===== src/rtl/pfq_pkg.sv =====
// Shared types and constants for the instruction prefetch queue.
package pfq_pkg;

  localparam int unsigned WORD_W = 32;
  localparam logic [WORD_W-1:0] PFQ_NOP = 32'h0;

  typedef enum logic [1:0] {
    PFQ_IDLE,
    PFQ_BUSY,
    PFQ_DROP
  } pfq_state_e;

  typedef struct packed {
    logic [WORD_W-1:0] pc;
    logic [WORD_W-1:0] ir;
  } pfq_entry_t;

  // Word-granular address compare; byte offset bits are don't-care.
  function automatic logic same_word(input logic [WORD_W-1:0] a, input logic [WORD_W-1:0] b);
    return ((a ^ b) & ~32'h3) == '0;
  endfunction

endpackage


===== src/rtl/pfq_mem_if.sv =====
// Memory read handshake between the prefetch queue (master) and unified memory (slave).
interface pfq_mem_if;
  logic                       mem_req;
  logic [pfq_pkg::WORD_W-1:0] mem_addr;
  logic                       mem_ack;
  logic [pfq_pkg::WORD_W-1:0] mem_rdata;

  modport master (output mem_req, mem_addr, input mem_ack, mem_rdata);
  modport slave  (input mem_req, mem_addr, output mem_ack, mem_rdata);
endinterface


===== src/rtl/pfq_fifo.sv =====
// Circular buffer of {pc, ir} entries with clear and per-entry ir overwrite for store snooping.
module pfq_fifo
  import pfq_pkg::*;
#(
  parameter int unsigned DEPTH = 4
) (
  input  logic                    clock,
  input  logic                    reset,
  input  logic                    clear,
  input  logic                    push,
  input  pfq_entry_t              push_entry,
  input  logic                    pop,
  output pfq_entry_t              head,
  output logic [$clog2(DEPTH):0]  count,
  input  logic                    snoop_en,
  input  logic [WORD_W-1:0]       snoop_addr,
  input  logic [WORD_W-1:0]       snoop_data
);

  localparam int unsigned AW = $clog2(DEPTH);

  pfq_entry_t     mem_q [DEPTH];
  logic [AW-1:0]  rd_q, wr_q;
  logic [AW:0]    cnt_q;
  logic [DEPTH-1:0] live;

  always_comb begin
    live = '0;
    for (int i = 0; i < DEPTH; i++) begin
      live[i] = {1'b0, AW'(i) - rd_q} < cnt_q;
    end
  end

  always_ff @(posedge clock or posedge reset) begin
    if (reset) begin
      rd_q  <= '0;
      wr_q  <= '0;
      cnt_q <= '0;
      for (int i = 0; i < DEPTH; i++) mem_q[i] <= '0;
    end else if (clear) begin
      rd_q  <= '0;
      wr_q  <= '0;
      cnt_q <= '0;
    end else begin
      if (push) wr_q <= wr_q + 1'b1;
      if (pop)  rd_q <= rd_q + 1'b1;
      cnt_q <= cnt_q + (AW+1)'(push) - (AW+1)'(pop);
      for (int i = 0; i < DEPTH; i++) begin
        // The pushed entry already carries any snooped data.
        if (push && wr_q == AW'(i)) begin
          mem_q[i] <= push_entry;
        end else if (snoop_en && live[i] && same_word(mem_q[i].pc, snoop_addr)) begin
          mem_q[i].ir <= snoop_data;
        end
      end
    end
  end

  assign head  = mem_q[rd_q];
  assign count = cnt_q;

endmodule


===== src/rtl/fetch_prefetch_queue.sv =====
// Sequential instruction prefetcher feeding IF/ID; flush redirects fetch to a new target.
// Optional store snooping of queued/in-flight words is enabled by defining PFQ_SMC_SNOOP_EN.
module fetch_prefetch_queue
  import pfq_pkg::*;
#(
  parameter int unsigned       DEPTH    = 4,
  parameter logic [WORD_W-1:0] RESET_PC = '0
) (
  input  logic              clock,
  input  logic              reset,
  pfq_mem_if.master         mem,
  input  logic              flush,
  input  logic [WORD_W-1:0] flush_pc,
  input  logic              take,
  output logic              out_valid,
  output logic [WORD_W-1:0] out_ir,
  output logic [WORD_W-1:0] out_pc,
  output logic [WORD_W-1:0] out_pc4,
  input  logic              st_valid,
  input  logic [WORD_W-1:0] st_addr,
  input  logic [WORD_W-1:0] st_data
);

  localparam int unsigned CW = $clog2(DEPTH) + 1;

  pfq_state_e        state_q, state_d;
  logic [WORD_W-1:0] fetch_pc_q, fetch_pc_d;
  logic [WORD_W-1:0] addr_q, addr_d;
  logic              req_q, req_d;

  logic [CW-1:0] count, count_next;
  pfq_entry_t    head, push_entry;
  logic          push, pop, can_issue, snoop_en;

  assign pop  = take && out_valid && !flush;
  assign push = (state_q == PFQ_BUSY) && mem.mem_ack && !flush;

`ifdef PFQ_SMC_SNOOP_EN
  assign snoop_en = st_valid;
  always_comb begin
    push_entry.pc = fetch_pc_q;
    push_entry.ir = (st_valid && same_word(st_addr, fetch_pc_q)) ? st_data : mem.mem_rdata;
  end
`else
  // Stores are not observed; the CPU's own SMC path handles stale words.
  assign snoop_en = st_valid & 1'b0;
  always_comb begin
    push_entry.pc = fetch_pc_q;
    push_entry.ir = mem.mem_rdata;
  end
`endif

  assign count_next = count + CW'(push) - CW'(pop);
  assign can_issue  = count_next < CW'(DEPTH);

  always_comb begin
    state_d    = state_q;
    fetch_pc_d = fetch_pc_q;
    addr_d     = addr_q;
    req_d      = req_q;
    if (flush) fetch_pc_d = flush_pc & ~32'h3;
    case (state_q)
      PFQ_IDLE: begin
        if (!flush && can_issue) begin
          req_d   = 1'b1;
          addr_d  = fetch_pc_q;
          state_d = PFQ_BUSY;
        end
      end
      PFQ_BUSY: begin
        if (mem.mem_ack) begin
          if (!flush && can_issue) begin
            fetch_pc_d = fetch_pc_q + 32'd4;
            addr_d     = fetch_pc_q + 32'd4;
          end else begin
            if (!flush) fetch_pc_d = fetch_pc_q + 32'd4;
            req_d   = 1'b0;
            state_d = PFQ_IDLE;
          end
        end else if (flush) begin
          state_d = PFQ_DROP;
        end
      end
      PFQ_DROP: begin
        if (mem.mem_ack) begin
          req_d   = 1'b0;
          state_d = PFQ_IDLE;
        end
      end
      default: begin
        req_d   = 1'b0;
        state_d = PFQ_IDLE;
      end
    endcase
  end

  always_ff @(posedge clock or posedge reset) begin
    if (reset) begin
      state_q    <= PFQ_IDLE;
      fetch_pc_q <= RESET_PC;
      addr_q     <= RESET_PC;
      req_q      <= 1'b0;
    end else begin
      state_q    <= state_d;
      fetch_pc_q <= fetch_pc_d;
      addr_q     <= addr_d;
      req_q      <= req_d;
    end
  end

  pfq_fifo #(
    .DEPTH (DEPTH)
  ) u_fifo (
    .clock      (clock),
    .reset      (reset),
    .clear      (flush),
    .push       (push),
    .push_entry (push_entry),
    .pop        (pop),
    .head       (head),
    .count      (count),
    .snoop_en   (snoop_en),
    .snoop_addr (st_addr),
    .snoop_data (st_data)
  );

  assign mem.mem_req  = req_q;
  assign mem.mem_addr = addr_q;

  assign out_valid = count != '0;
  assign out_ir    = out_valid ? head.ir : PFQ_NOP;
  assign out_pc    = head.pc;
  assign out_pc4   = head.pc + 32'd4;

endmodule


===== src/flat_wrapper.sv =====
// flat-port wrapper written by rule: the top's interface ports become plain ports
module fetch_prefetch_queue_flat import pfq_pkg::*;
#(
  parameter int unsigned       DEPTH    = 4,
  parameter logic [WORD_W-1:0] RESET_PC = '0
)
  (clock, reset, flush, flush_pc, take, out_valid, out_ir, out_pc, out_pc4, st_valid, st_addr, st_data, mem_mem_req, mem_mem_addr, mem_mem_ack, mem_mem_rdata);
  pfq_mem_if mem_i ();
  input  logic clock;
  input  logic reset;
  input  logic flush;
  input  logic [WORD_W-1:0] flush_pc;
  input  logic take;
  output logic out_valid;
  output logic [WORD_W-1:0] out_ir;
  output logic [WORD_W-1:0] out_pc;
  output logic [WORD_W-1:0] out_pc4;
  input  logic st_valid;
  input  logic [WORD_W-1:0] st_addr;
  input  logic [WORD_W-1:0] st_data;
  output wire logic [$bits(mem_i.mem_req)-1:0] mem_mem_req;
  output wire logic [$bits(mem_i.mem_addr)-1:0] mem_mem_addr;
  input wire logic [$bits(mem_i.mem_ack)-1:0] mem_mem_ack;
  input wire logic [$bits(mem_i.mem_rdata)-1:0] mem_mem_rdata;
  assign mem_mem_req = mem_i.mem_req;
  assign mem_mem_addr = mem_i.mem_addr;
  assign mem_i.mem_ack = mem_mem_ack;
  assign mem_i.mem_rdata = mem_mem_rdata;
  fetch_prefetch_queue #(.DEPTH(DEPTH), .RESET_PC(RESET_PC)) u_core (.clock(clock), .reset(reset), .mem(mem_i), .flush(flush), .flush_pc(flush_pc), .take(take), .out_valid(out_valid), .out_ir(out_ir), .out_pc(out_pc), .out_pc4(out_pc4), .st_valid(st_valid), .st_addr(st_addr), .st_data(st_data));
endmodule

===== config.mk =====
export PLATFORM = ihp-sg13g2
export DESIGN_NAME = fetch_prefetch_queue_flat
export DESIGN_NICKNAME = d
export VERILOG_FILES = /design/src/rtl/pfq_pkg.sv /design/src/rtl/pfq_mem_if.sv /design/src/rtl/pfq_fifo.sv /design/src/rtl/fetch_prefetch_queue.sv /design/src/flat_wrapper.sv
export SDC_FILE = /design/constraint.sdc
export NUM_CORES = 1
export LEC_CHECK = 0
export BUFFER_PORTS_ARGS = -buffer_cell sg13g2_buf_2
export CAP_MARGIN = 10
export CORE_ASPECT_RATIO = 0.5
export CORE_UTILIZATION = 40
export DETAILED_ROUTE_END_ITERATION = 8
export PLACE_DENSITY = 0.68
export SYNTH_ARGS = -nofsm -noshare
export SYNTH_HDL_FRONTEND = slang
export SYNTH_SLANG_ARGS = --single-unit

===== constraint.sdc =====
create_clock -name clock -period 9.54 [get_ports clock]
set_input_delay 1.431 -clock clock [delete_from_list [all_inputs] [get_ports clock]]
set_output_delay 1.431 -clock clock [all_outputs]
set_load 0.01 [all_outputs]

==> results of run 1 <==
final timing paths:
| path | slack, ns | end | start |
|---|---|---|---|
| max in group asynchronous | 6.71 | u_core.u_fifo.mem_q[55] | reset |
| hold / removal | 0.30 | u_core.mem.mem_addr[14] | u_core.mem.mem_addr[14] |
| setup / recovery | 4.98 | out_pc4[31] | u_core.u_fifo.rd_q[0] |
| setup reg to reg | 6.82 | u_core.u_fifo.mem_q[201] | u_core.state_q[0] |
| min in group asynchronous | 1.54 | u_core.u_fifo.mem_q[1] | reset |
| hold reg to reg | 0.30 | u_core.mem.mem_addr[14] | u_core.mem.mem_addr[14] |
metrics by stage:
stage | cell area, µm² | std cells | worst slack (ns)
5_1_grt | 33200 | 1505 | 4.66
2_1_floorplan | 29000 | 1208 | 2.34
3_3_place_gp | 30600 | 1447 | 5.27
4_1_cts | 33200 | 1505 | 4.89
3_5_place_dp | 30600 | 1447 | 5.22
6_report | 33200 | 1505 | 4.98
cell families after synthesis:
group	after synthesis	share of synthesized area [%]
AND/OR/NAND/NOR	266	7.90
AO/OA/AOI/OAI	68	2.19
multiplexers	323	24.7
buffers and inverters	126	4.67
XOR/XNOR	95	4.76
flip-flops	330	55.8
cell usage in the layout (no fill, tap or decap), types with 2 or more instances in the layout:
master,instances
sg13g2_nor3_2,3
sg13g2_xor2_1,29
sg13g2_nand2_1,69
sg13g2_dfrbpq_1,330
sg13g2_buf_2,196
sg13g2_nand4_1,12
sg13g2_or2_1,3
sg13g2_o21ai_1,31
sg13g2_nand3_1,30
sg13g2_xnor2_1,66
sg13g2_mux4_1,64
sg13g2_buf_1,155
sg13g2_nor2_1,72
sg13g2_nor2b_1,7
sg13g2_and2_1,43
sg13g2_mux2_1,255
sg13g2_buf_16,58
sg13g2_mux2_2,4
sg13g2_and3_1,8
sg13g2_a21oi_1,32
sg13g2_nor4_1,2
sg13g2_and4_1,4
sg13g2_a22oi_1,2
sg13g2_nor3_1,4
sg13g2_nand2b_1,3
sg13g2_or3_1,3
sg13g2_inv_1,14
state kept, by name, summed over array words and instances, names as in the netlist:
| signal | count |
|---|---|
| u_core.u_fifo.rd_q | 2 |
| u_core.state_q | 2 |
| u_core.u_fifo.mem_q | 256 |
| u_core.fetch_pc_q | 32 |
| u_core.mem.mem_req | 1 |
| u_core.u_fifo.wr_q | 2 |
| u_core.u_fifo.count | 3 |
| u_core.mem.mem_addr | 32 |
power by group through the flow:
stage	clock (mW)	sequential, mW	combinational [mW]
3_3_place_gp	0	2.24	0.581
6_report	1.31	2.24	0.590
5_1_grt	1.36	2.25	0.637
4_1_cts	1.31	2.24	0.597
2_1_floorplan	0	2.25	0.408
3_5_place_dp	0	2.25	0.593
metal layers:
| layer | up-vias | part of all wire, % | wire length, µm |
|---|---|---|---|
| Metal5 | - | 0 | 0 |
| Metal2 | 4850 | 61 | 33800 |
| Metal4 | 0 | 0.84 | 467 |
| Metal1 | 5153 | - | - |
| Metal3 | 102 | 38 | 21100 |
layout make-up:
cell class	instances	area (µm²)
clock buffers	58	2630
fillers	3786	37200
inverters	14	76.2
multi-input cells	752	11400
flip-flops and latches	330	16200
repair buffers	351	2900
worst max-delay path: stages (launching register included):
cell and delay, ns:
sg13g2_dfrbpq_1 0.35, sg13g2_buf_1 0.40, sg13g2_buf_1 0.44, sg13g2_mux4_1 0.36
sg13g2_and4_1 0.22, sg13g2_nand4_1 0.15, sg13g2_nor3_2 0.28, sg13g2_buf_1 0.22
sg13g2_nand4_1 0.19, sg13g2_xnor2_1 0.13, sg13g2_buf_2 0.09
==> qor.tcl, run 1 <==
set qor(fp.dieArea_um2) 93600
set qor(final_antenna_net_count) 0
set qor(utilization_pct) 47.2
set qor(timing.hold.worst_path_depth) 2
set qor(hold_viol) 0
set qor(timing.max_cap.violations) 0
set qor(critical_path.endpoint_type) {output port}
set qor(hp-class) {register to register}
set qor(syn-num-nets) 1342
set qor(postCtsResizedCells) 0
set qor(total_power_mw) 4.13
set qor(synth_flop_cell) {sg13g2_dfrbpq_1}
set qor(global_routing_usage_on_metal2_pct) 20.6
set qor(cts-root-buf) {sg13g2_buf_16}
set qor(fmaxAchievable_mhz) 219
set qor(reg2regPathDepth) 7
set qor(grt_antenna_before_repair) 0
set qor(synth_common_cells) {sg13g2_dfrbpq_1, sg13g2_mux2_1, sg13g2_nor2_1}
set qor(postSynthRegisterBits) 330
set qor(drt_first_pass_iters) 6
set qor(internal_power_mw) 3.36
set qor(route.final.wire_length_mm) 55.3
set qor(tightest_slew_ns) 0.732
set qor(post-synth-top-count-cell) {sg13g2_dfrbpq_1}
set qor(num_vias) 10100
set qor(fin_setup_tns_ns) 0
set qor(global_route.peak_usage_layer) {Metal2}
set qor(fraction_of_power_spent_switching_nets_pct) 18.7
set qor(grt_pass1_vias) 11100
set qor(clkTransAtPathRegs_ns) 0.02
set qor(max-vdd-ir-drop_mv) 1.94
set qor(gr-usage-metal4_pct) 0
set qor(clockBufferDepth) 3
set qor(nets) 1634
set qor(worst_clock_skew_ns) 0.00605
set qor(cts_made_buffers) 51
set qor(tap_cells) 0
set qor(worst_skew_pair.late_latency_ns) 0.27
set qor(ctsHtreeMaxLevel) 3
set qor(fin_hold_ws_ns) 0.303
set qor(required_ns) 8.11
set qor(power-per-cell-area_nw_per_um2) 124
set qor(top_level_ports) 264
set qor(globalplace.congestion) 0.446
set qor(cp.arrival_ns) 3.13
set qor(netlist_top_cells_area) {sg13g2_dfrbpq_1, sg13g2_mux2_1, sg13g2_mux4_1, sg13g2_xnor2_1, sg13g2_nor2_1}
set qor(power.clock.fraction_pct) 31.6
set qor(die_w_um) 416
set qor(antenna_cells_inserted) 0
set qor(dp_hpwl_mm) 42.2
set qor(yosysTopAreaCell) {sg13g2_dfrbpq_1}
set qor(power_leakage_nw) 2580
set qor(mean_post_synth_cell_area_um2) 24.0
set qor(yosysWarningCount) 1
set qor(cts.sinks) 330
set qor(cts_tree) {built}
set qor(design.core.area_um2) 70400
set qor(wl_per_cell_um) 36.8
set qor(rsz0062_at_grt) {no}
set qor(overflow_after_grt) 0
set qor(post_cts_hold_buffer_count) 0
set qor(use_metal3_pct) 10.7
set qor(largest_net_degree_at_the_start_of_global_routing) 9
set qor(netlist-cell-type-count) 35
set qor(kind_of_start_point_of_the_critical_path) {register}
set qor(start_util_pct) 41.1
set qor(detailedRoute.firstIterationViolations) 507
set qor(biggest_fanout_along_the_worst_timing_path) 8
set qor(avgViaCountPerCell) 6.71
set qor(cts.repair_timing.setup_buffer_count) 0
set qor(detail_route.drc_violations) 0
set qor(final-setup-viol-count) 0
set qor(slew_viol_final) 0
set qor(post_synthesis_sequential_area_ratio_pct) 55.8
set qor(global_route.usage.total_pct) 7.59
set qor(post_route_cells_drive_above_1_share_pct) 17.5
set qor(maxSlewHeadroom_pct) 70.8
set qor(net-switching-power_uw) 771
set qor(core.rowCount) 49
set qor(drv_fanout) 0
set qor(share_seq_of_total_power_pct) 54.1
set qor(critical_path_class) {register to output port}
set qor(placement.io_buffers) 196
set qor(syn_inst) 1208
set qor(grt_first_pass_wirelength_mm) 84.8
set qor(status) {complete, no violations}
set qor(chipHeight_um) 225
set qor(post-route-min-period_ns) 4.56
set qor(power.share.combinational_pct) 14.3
set qor(netlist.area_leader.share_pct) 55.8
set qor(synth.cell_area_um2) 29000
set qor(flow.area_growth_from_synthesis_pct) 14.7
set qor(fin_crit_sh_pct) 47.8
Power figures use the tool's default switching activity.
==> inputs of run 2 (changes only) <==
==> constraint.sdc (replaced) <==
create_clock -name clock -period 4.4 [get_ports clock]
set_input_delay 0.66 -clock clock [delete_from_list [all_inputs] [get_ports clock]]
set_output_delay 0.66 -clock clock [all_outputs]
set_load 0.01 [all_outputs]
==> run 2 against run 1 <==
Effect of this change: cell area about the same; utilization about the same; first-iteration DRC count decreased by 14%; cell count unchanged; combinational power increased by 120%; worst setup slack got worse by 4.0 ns; via count grew 0.99%.
==> qor.tcl, run 2 (synthesis results as in run 1) <==
set qor(crit_family) {buffers and inverters}
set qor(cts_tree) {built}
set qor(maxSlewHeadroom_pct) 65.2 ;# -5.6 points
set qor(grt_antenna_before_repair) 0 ;# unchanged
set qor(overflow_after_grt) 0 ;# unchanged
set qor(clkTransAtPathRegs_ns) 0.02 ;# about the same
set qor(biggest_fanout_along_the_worst_timing_path) 8 ;# unchanged
set qor(final_critical_path_setup_slack_ns) 1.03 ;# -3.96 ns
set qor(clockBufferDepth) 3 ;# unchanged
set qor(wl_per_cell_um) 37.7 ;# +2.7%
set qor(critical_path.endpoint_type) {output port}
set qor(max-vdd-ir-drop_mv) 4.10 ;# +110%
set qor(required_ns) 3.74 ;# -4.37 ns
set qor(worst_skew_pair.late_latency_ns) 0.27 ;# about the same
set qor(dp_hpwl_mm) 43.5 ;# +3.1%
set qor(post_route_cells_drive_above_1_share_pct) 17.7 ;# +0.20 points
set qor(detailedRoute.firstIterationViolations) 438 ;# -14%
set qor(fp.dieArea_um2) 93600 ;# unchanged
set qor(drv_fanout) 0 ;# unchanged
set qor(preCtsSetupSlack_ns) 1.30 ;# -3.92 ns
set qor(layout.cells.most_common) {sg13g2_dfrbpq_1}
set qor(global_route.usage.total_pct) 7.77 ;# +0.18 points
set qor(placement.io_buffers) 196 ;# unchanged
set qor(grt_first_pass_wirelength_mm) 86.6 ;# +2.2%
set qor(cts_made_buffers) 51 ;# unchanged
set qor(final-setup-viol-count) 0 ;# unchanged
set qor(slew_viol_final) 0 ;# unchanged
set qor(power-per-cell-area_nw_per_um2) 270 ;# +120%
set qor(cts-root-buf) {sg13g2_buf_16}
set qor(design.core.area_um2) 70400 ;# unchanged
set qor(start_util_pct) 41.1 ;# unchanged
set qor(hp-class) {register to register}
set qor(fin_crit_sh_pct) 76.7
set qor(critical_path_class) {register to output port}
set qor(drt_first_pass_iters) 4 ;# -2
set qor(most_frequent_cp_cell) {sg13g2_buf_1}
set qor(crit_chain) {buf_1 -> buf_1 -> buf_1 -> mux4_1 -> and2_1 -> and4_1 -> nand4_1 -> xnor2_1 -> buf_2}
set qor(flip_flop_count_of_the_largest_register_all_copies_and_words_added) 256 ;# unchanged
set qor(post_cts_hold_buffer_count) 0 ;# unchanged
set qor(wire_length_on_metal2_mm) 33.9 ;# +0.29%
set qor(flow.area_growth_from_synthesis_pct) 14.7 ;# about the same
set qor(num_vias) 10200 ;# +0.99%
set qor(postCtsResizedCells) 0 ;# unchanged
set qor(status) {complete, no violations}
set qor(globalplace.congestion) 0.456 ;# +2.3%
set qor(gr-usage-metal4_pct) 0 ;# unchanged
set qor(cts.sinks) 330 ;# unchanged
set qor(rsz0062_at_grt) {no}
set qor(core.rowCount) 49 ;# unchanged
set qor(post-route-min-period_ns) 3.37
set qor(fin_setup_tns_ns) 0 ;# unchanged
set qor(timing.max_cap.violations) 0 ;# unchanged
set qor(tap_cells) 0 ;# unchanged
set qor(largest_net_degree_at_the_start_of_global_routing) 9 ;# unchanged
set qor(die_w_um) 416 ;# unchanged
set qor(worstPathBufferInverterCount) 4 ;# unchanged
set qor(fmaxAchievable_mhz) 296
set qor(use_metal3_pct) 11.2 ;# +0.41 points
set qor(detail_route.drc_violations) 0 ;# unchanged
set qor(top_level_ports) 264 ;# unchanged
set qor(global_route.peak_usage_layer) {Metal2}
set qor(cp.arrival_ns) 2.71 ;# -0.42 ns
set qor(routed-wl-metal4_um) 729 ;# +56%
set qor(antenna_cells_inserted) 0 ;# unchanged
set qor(final_antenna_net_count) 0 ;# unchanged
set qor(global_routing_usage_on_metal2_pct) 20.9 ;# +0.31 points
set qor(power_leakage_nw) 2570 ;# -0.13%
set qor(slowest_stage_delay_on_critical_path_ns) 0.36 ;# -0.08 ns
set qor(wl_metal3_mm) 22.2 ;# +5.2%
set qor(chipHeight_um) 225 ;# unchanged
set qor(cts.repair_timing.setup_buffer_count) 0 ;# unchanged
set qor(filler_cell_count) 3803 ;# +0.45%
set qor(worst_clock_skew_ns) 0.00711 ;# +0.00107 ns
set qor(ctsHtreeMaxLevel) 3 ;# unchanged
set qor(route.final.wire_length_mm) 56.8 ;# +2.7%
set qor(timing.critical_path.slowest_stage_cell) {sg13g2_buf_1}
set qor(nets) 1634 ;# unchanged
set qor(avgViaCountPerCell) 6.78 ;# +0.99%
set qor(mostFrequentLayoutCells) {sg13g2_dfrbpq_1, sg13g2_mux2_1, sg13g2_buf_2}
set qor(max_flop_register) {u_core.u_fifo.mem_q}
set qor(kind_of_start_point_of_the_critical_path) {register}
set qor(grt_pass1_vias) 11000 ;# -0.72%
set qor(tightest_slew_ns) 0.872 ;# +0.140 ns
set qor(hold_viol) 0 ;# unchanged
[run 2: cell types whose count changed in the layout (fill, tap and decap cells not counted)]
cell	before	now
sg13g2_buf_1	155	153
sg13g2_buf_2	196	198
sg13g2_inv_1	14	13
sg13g2_inv_2	0	1
[run 2: path summary, 6_finish.rpt]
kind                       slack, ns  cells after the start              startpoint                        to
max                             1.03                      9   u_core.u_fifo.rd_q[0]               out_pc4[31]
min                             0.30                      2  u_core.mem.mem_addr[3]    u_core.mem.mem_addr[3]
min reg2reg                     0.30                      2  u_core.mem.mem_addr[3]    u_core.mem.mem_addr[3]
max reg2reg                     1.80                      8       u_core.state_q[0]  u_core.u_fifo.mem_q[162]
min in group asynchronous       0.68                      2                   reset   u_core.mem.mem_addr[28]
max in group asynchronous       2.46                      8                   reset  u_core.u_fifo.mem_q[150]
[run 2: area by class of cell]
type / count / area, µm² / area share, %
sequential: 330 / 16200 / 48.7
clock buffer: 58 / 2630 / 7.92
multi-input combinational: 752 / 11400 / 34.4
inverter: 14 / 78.0 / 0.235
timing repair buffer: 351 / 2910 / 8.75
[run 2: per-layer routing]
layer	vias to the layer above	share of wire (%)
Metal2	4927	60
Metal4	2	1.3
Metal3	125	39
Metal1	5151	-
Metal5	-	0.0053
[run 2: worst register-to-register path, stage delays in order, from the launching register on]
cell and delay [ns]:
sg13g2_dfrbpq_1 0.25, sg13g2_nand3b_1 0.33, sg13g2_buf_1 0.26, sg13g2_nor2_1 0.22, sg13g2_nand2_1 0.10, sg13g2_nor2_1 0.47, sg13g2_buf_1 0.34, sg13g2_buf_1 0.29
sg13g2_mux2_1 0.22
[run 2: per-stage QoR]
stage | std cells | area [µm²] | hold WS (ns) | power, mW | utilization (%)
after floorplan | 1208 | 29000 | 0.299 | 5.72 | -
after global placement | 1447 | 30600 | 0.295 | 6.11 | 43.5
after detailed placement | 1447 | 30600 | 0.294 | 6.17 | 43.5
after CTS | 1505 | 33200 | 0.302 | 9.00 | 47.2
after global routing | 1505 | 33200 | 0.318 | 9.23 | 47.2
final | 1505 | 33200 | 0.301 | 8.96 | 47.2
[run 2: where the power goes]
group	internal (mW)	switching (mW)
Combinational	0.700	0.581
Sequential	4.67	0.184
Clock	1.91	0.916
==> inputs of run 3 (changes only) <==
--- a/config.mk
+++ b/config.mk
@@ -10,7 +10,7 @@
 export CORE_ASPECT_RATIO = 0.5
 export CORE_UTILIZATION = 40
 export DETAILED_ROUTE_END_ITERATION = 8
-export PLACE_DENSITY = 0.68
+export PLACE_DENSITY = 0.7
 export SYNTH_ARGS = -nofsm -noshare
 export SYNTH_HDL_FRONTEND = slang
 export SYNTH_SLANG_ARGS = --single-unit
==> constraint.sdc (replaced) <==
create_clock -name clock -period 2.8 [get_ports clock]
set_input_delay 0.42 -clock clock [delete_from_list [all_inputs] [get_ports clock]]
set_output_delay 0.42 -clock clock [all_outputs]
set_load 0.01 [all_outputs]
==> run 3 against run 2 <==
Effect of this change: sequential cell count unchanged; sequential power grew 57%; highest routed layer unchanged; largest power group unchanged; clock power is 57% higher; cell area grew 0.81%; largest cell class unchanged; critical path depth decreased by 1; total power up 57%.
==> qor.tcl, run 3 (synthesis results as in run 1) <==
set qor(hold_path_startpoint) {u_core.mem.mem_addr[20]}
set qor(worst_clock_skew_ns) 0.00458 ;# -0.00253 ns
set qor(design.core.area_um2) 70400 ;# unchanged
set qor(fin_hold_ws_ns) 0.304 ;# +0.00225 ns
set qor(gr-usage-metal4_pct) 0 ;# unchanged
set qor(preCtsSetupSlack_ns) 0.321 ;# -0.977 ns
set qor(cts_tree) {built}
set qor(clockBufferDepth) 3 ;# unchanged
set qor(wl_per_cell_um) 36.6 ;# -3.1%
set qor(fin_setup_tns_ns) 0 ;# unchanged
set qor(global_route.peak_usage_layer) {Metal2}
set qor(detailed_place.area_um2) 30800 ;# +0.81%
set qor(fmaxAchievable_mhz) 383
set qor(slew_viol_final) 0 ;# unchanged
set qor(final_antenna_net_count) 0 ;# unchanged
set qor(slowest_stage_delay_on_critical_path_ns) 0.33 ;# -0.03 ns
set qor(worstPathBufferInverterCount) 6 ;# +2
set qor(rr_startpoint) {u_core.state_q[0]}
set qor(globalplace.congestion) 0.445 ;# -2.4%
set qor(top_level_ports) 264 ;# unchanged
set qor(max-vdd-ir-drop_mv) 4.89 ;# +19%
set qor(detailedRoute.firstIterationViolations) 547 ;# +25%
set qor(final_critical_path_setup_slack_ns) 0.190 ;# -0.835 ns
set qor(detail_route.drc_violations) 0 ;# unchanged
set qor(mostFrequentLayoutCells) {sg13g2_dfrbpq_1, sg13g2_mux2_1, sg13g2_buf_2}
set qor(post-route-min-period_ns) 2.61
set qor(cts_made_buffers) 51 ;# unchanged
set qor(start_util_pct) 41.1 ;# unchanged
set qor(cts-root-buf) {sg13g2_buf_16}
set qor(final-setup-viol-count) 0 ;# unchanged
set qor(maxSlewHeadroom_pct) 79.9 ;# +15 points
set qor(cts.sinks) 330 ;# unchanged
set qor(route.final.wire_length_mm) 55.9 ;# -1.6%
set qor(grt_first_pass_wirelength_mm) 85.1 ;# -1.8%
set qor(timing.critical_path.slowest_stage_cell) {sg13g2_mux4_1}
set qor(post_route_cells_drive_above_1_share_pct) 18.5 ;# +0.85 points
set qor(timing.max_cap.violations) 0 ;# unchanged
set qor(required_ns) 2.38 ;# -1.36 ns
set qor(overflow_after_grt) 0 ;# unchanged
set qor(grt_antenna_before_repair) 0 ;# unchanged
set qor(rsz0062_at_grt) {no}
set qor(layout.cells.most_common) {sg13g2_dfrbpq_1}
set qor(crit_family) {buffers and inverters}
set qor(placement.io_buffers) 196 ;# unchanged
set qor(largest_net_degree_at_the_start_of_global_routing) 9 ;# unchanged
set qor(critical_path_class) {register to output port}
set qor(critical_path.startpoint) {u_core.u_fifo.rd_q[0]}
set qor(hold_viol) 0 ;# unchanged
set qor(placed_cells) 1469 ;# +1.5%
set qor(worst_skew_pair.late_latency_ns) 0.27 ;# about the same
set qor(die_w_um) 416 ;# unchanged
set qor(ctsHtreeMaxLevel) 3 ;# unchanged
set qor(use_metal3_pct) 10.6 ;# -0.58 points
set qor(tap_cells) 0 ;# unchanged
set qor(avgViaCountPerCell) 6.78 ;# about the same
set qor(power_leakage_nw) 2570 ;# about the same
set qor(fin_area_um2) 33500 ;# +0.81%
set qor(global_routing_usage_on_metal2_pct) 20.8 ;# -0.094 points
set qor(chipHeight_um) 225 ;# unchanged
set qor(cp.arrival_ns) 2.19 ;# -0.52 ns
set qor(nets) 1657 ;# +1.4%
set qor(drt_first_pass_iters) 4 ;# unchanged
set qor(critical_path.endpoint_type) {output port}
set qor(grt_pass1_vias) 11000 ;# +0.59%
set qor(hp-class) {register to register}
set qor(core.rowCount) 49 ;# unchanged
set qor(utilization_pct) 47.6 ;# +0.38 points
set qor(tightest_slew_ns) 0.503 ;# -0.369 ns
set qor(crit_chain) {buf_4 -> buf_2 -> buf_4 -> buf_1 -> buf_1 -> mux4_1 -> and2_1 -> buf_2}
set qor(dp_hpwl_mm) 42.2 ;# -2.9%
set qor(clkTransAtPathRegs_ns) 0.02 ;# about the same
set qor(global_route.usage.total_pct) 7.59 ;# -0.18 points
set qor(flip_flop_count_of_the_largest_register_all_copies_and_words_added) 256 ;# unchanged
set qor(fp.dieArea_um2) 93600 ;# unchanged
set qor(fin_crit_sh_pct) 93.2
set qor(power-per-cell-area_nw_per_um2) 421 ;# +56%
set qor(biggest_fanout_along_the_worst_timing_path) 8 ;# unchanged
set qor(status) {complete, no violations}
set qor(num_vias) 10400 ;# +1.5%
set qor(flow.area_growth_from_synthesis_pct) 15.6
set qor(max_flop_register) {u_core.u_fifo.mem_q}
set qor(drv_fanout) 0 ;# unchanged
set qor(post_cts_hold_buffer_count) 0 ;# unchanged
set qor(total_power_mw) 14.1 ;# +57%
set qor(final-instance-count-excl-fill) 1528 ;# +1.5%
set qor(antenna_cells_inserted) 0 ;# unchanged
set qor(kind_of_start_point_of_the_critical_path) {register}
run 3: cell types whose count changed in the layout (fill, tap and decap cells not counted), sizes merged:
| cell | delta |
|---|---|
| buf | +23 |
run 3: repair_timing:
item	in CTS	in global routing
resized for setup	0	4
setup buffers	0	1
setup endpoints to repair	0	12
endpoints found under the hold margin	0	0
run 3: final cells by class:
| class | instances | area [µm²] |
|---|---|---|
| inverters | 14 | 81.6 |
| fillers | 3725 | 36900 |
| flip-flops and latches | 330 | 16200 |
| multi-input cells | 752 | 11400 |
| clock buffers | 58 | 2630 |
| repair buffers | 374 | 3170 |
run 3: worst paths after layout:
kind,slack [ns],endpoint,cells after the start
hold reg to reg,0.30,u_core.mem.mem_addr[20],2
setup reg to reg,0.58,u_core.u_fifo.mem_q[190],7
max in group asynchronous,1.53,u_core.u_fifo.mem_q[192],6
min in group asynchronous,0.58,u_core.mem.mem_addr[29],3
setup / recovery,0.19,out_ir[4],8
hold / removal,0.30,u_core.mem.mem_addr[20],2
run 3: report_power, final:
part / internal, mW / total [mW] / switching, mW
logic: 1.11 / 2.02 / 0.912
clock network: 3.01 / 4.45 / 1.44
registers: 7.33 / 7.62 / 0.289
run 3: worst register-to-register path, stage by stage (launching register included):
cell and delay, ns:
sg13g2_dfrbpq_1 0.25, sg13g2_nand3b_1 0.38, sg13g2_nor2_1 0.29, sg13g2_nand2_1 0.10, sg13g2_nor2_1 0.40, sg13g2_buf_4 0.28, sg13g2_buf_1 0.19, sg13g2_mux2_1 0.20
run 3: routing by layer:
| layer | vias to the layer above | part of all wire [%] | wire length [µm] |
|---|---|---|---|
| Metal1 | 5199 | - | - |
| Metal2 | 5011 | 61 | 34200 |
| Metal3 | 146 | 38 | 21000 |
| Metal4 | 4 | 1.2 | 652 |
| Metal5 | - | 0.0036 | 2 |
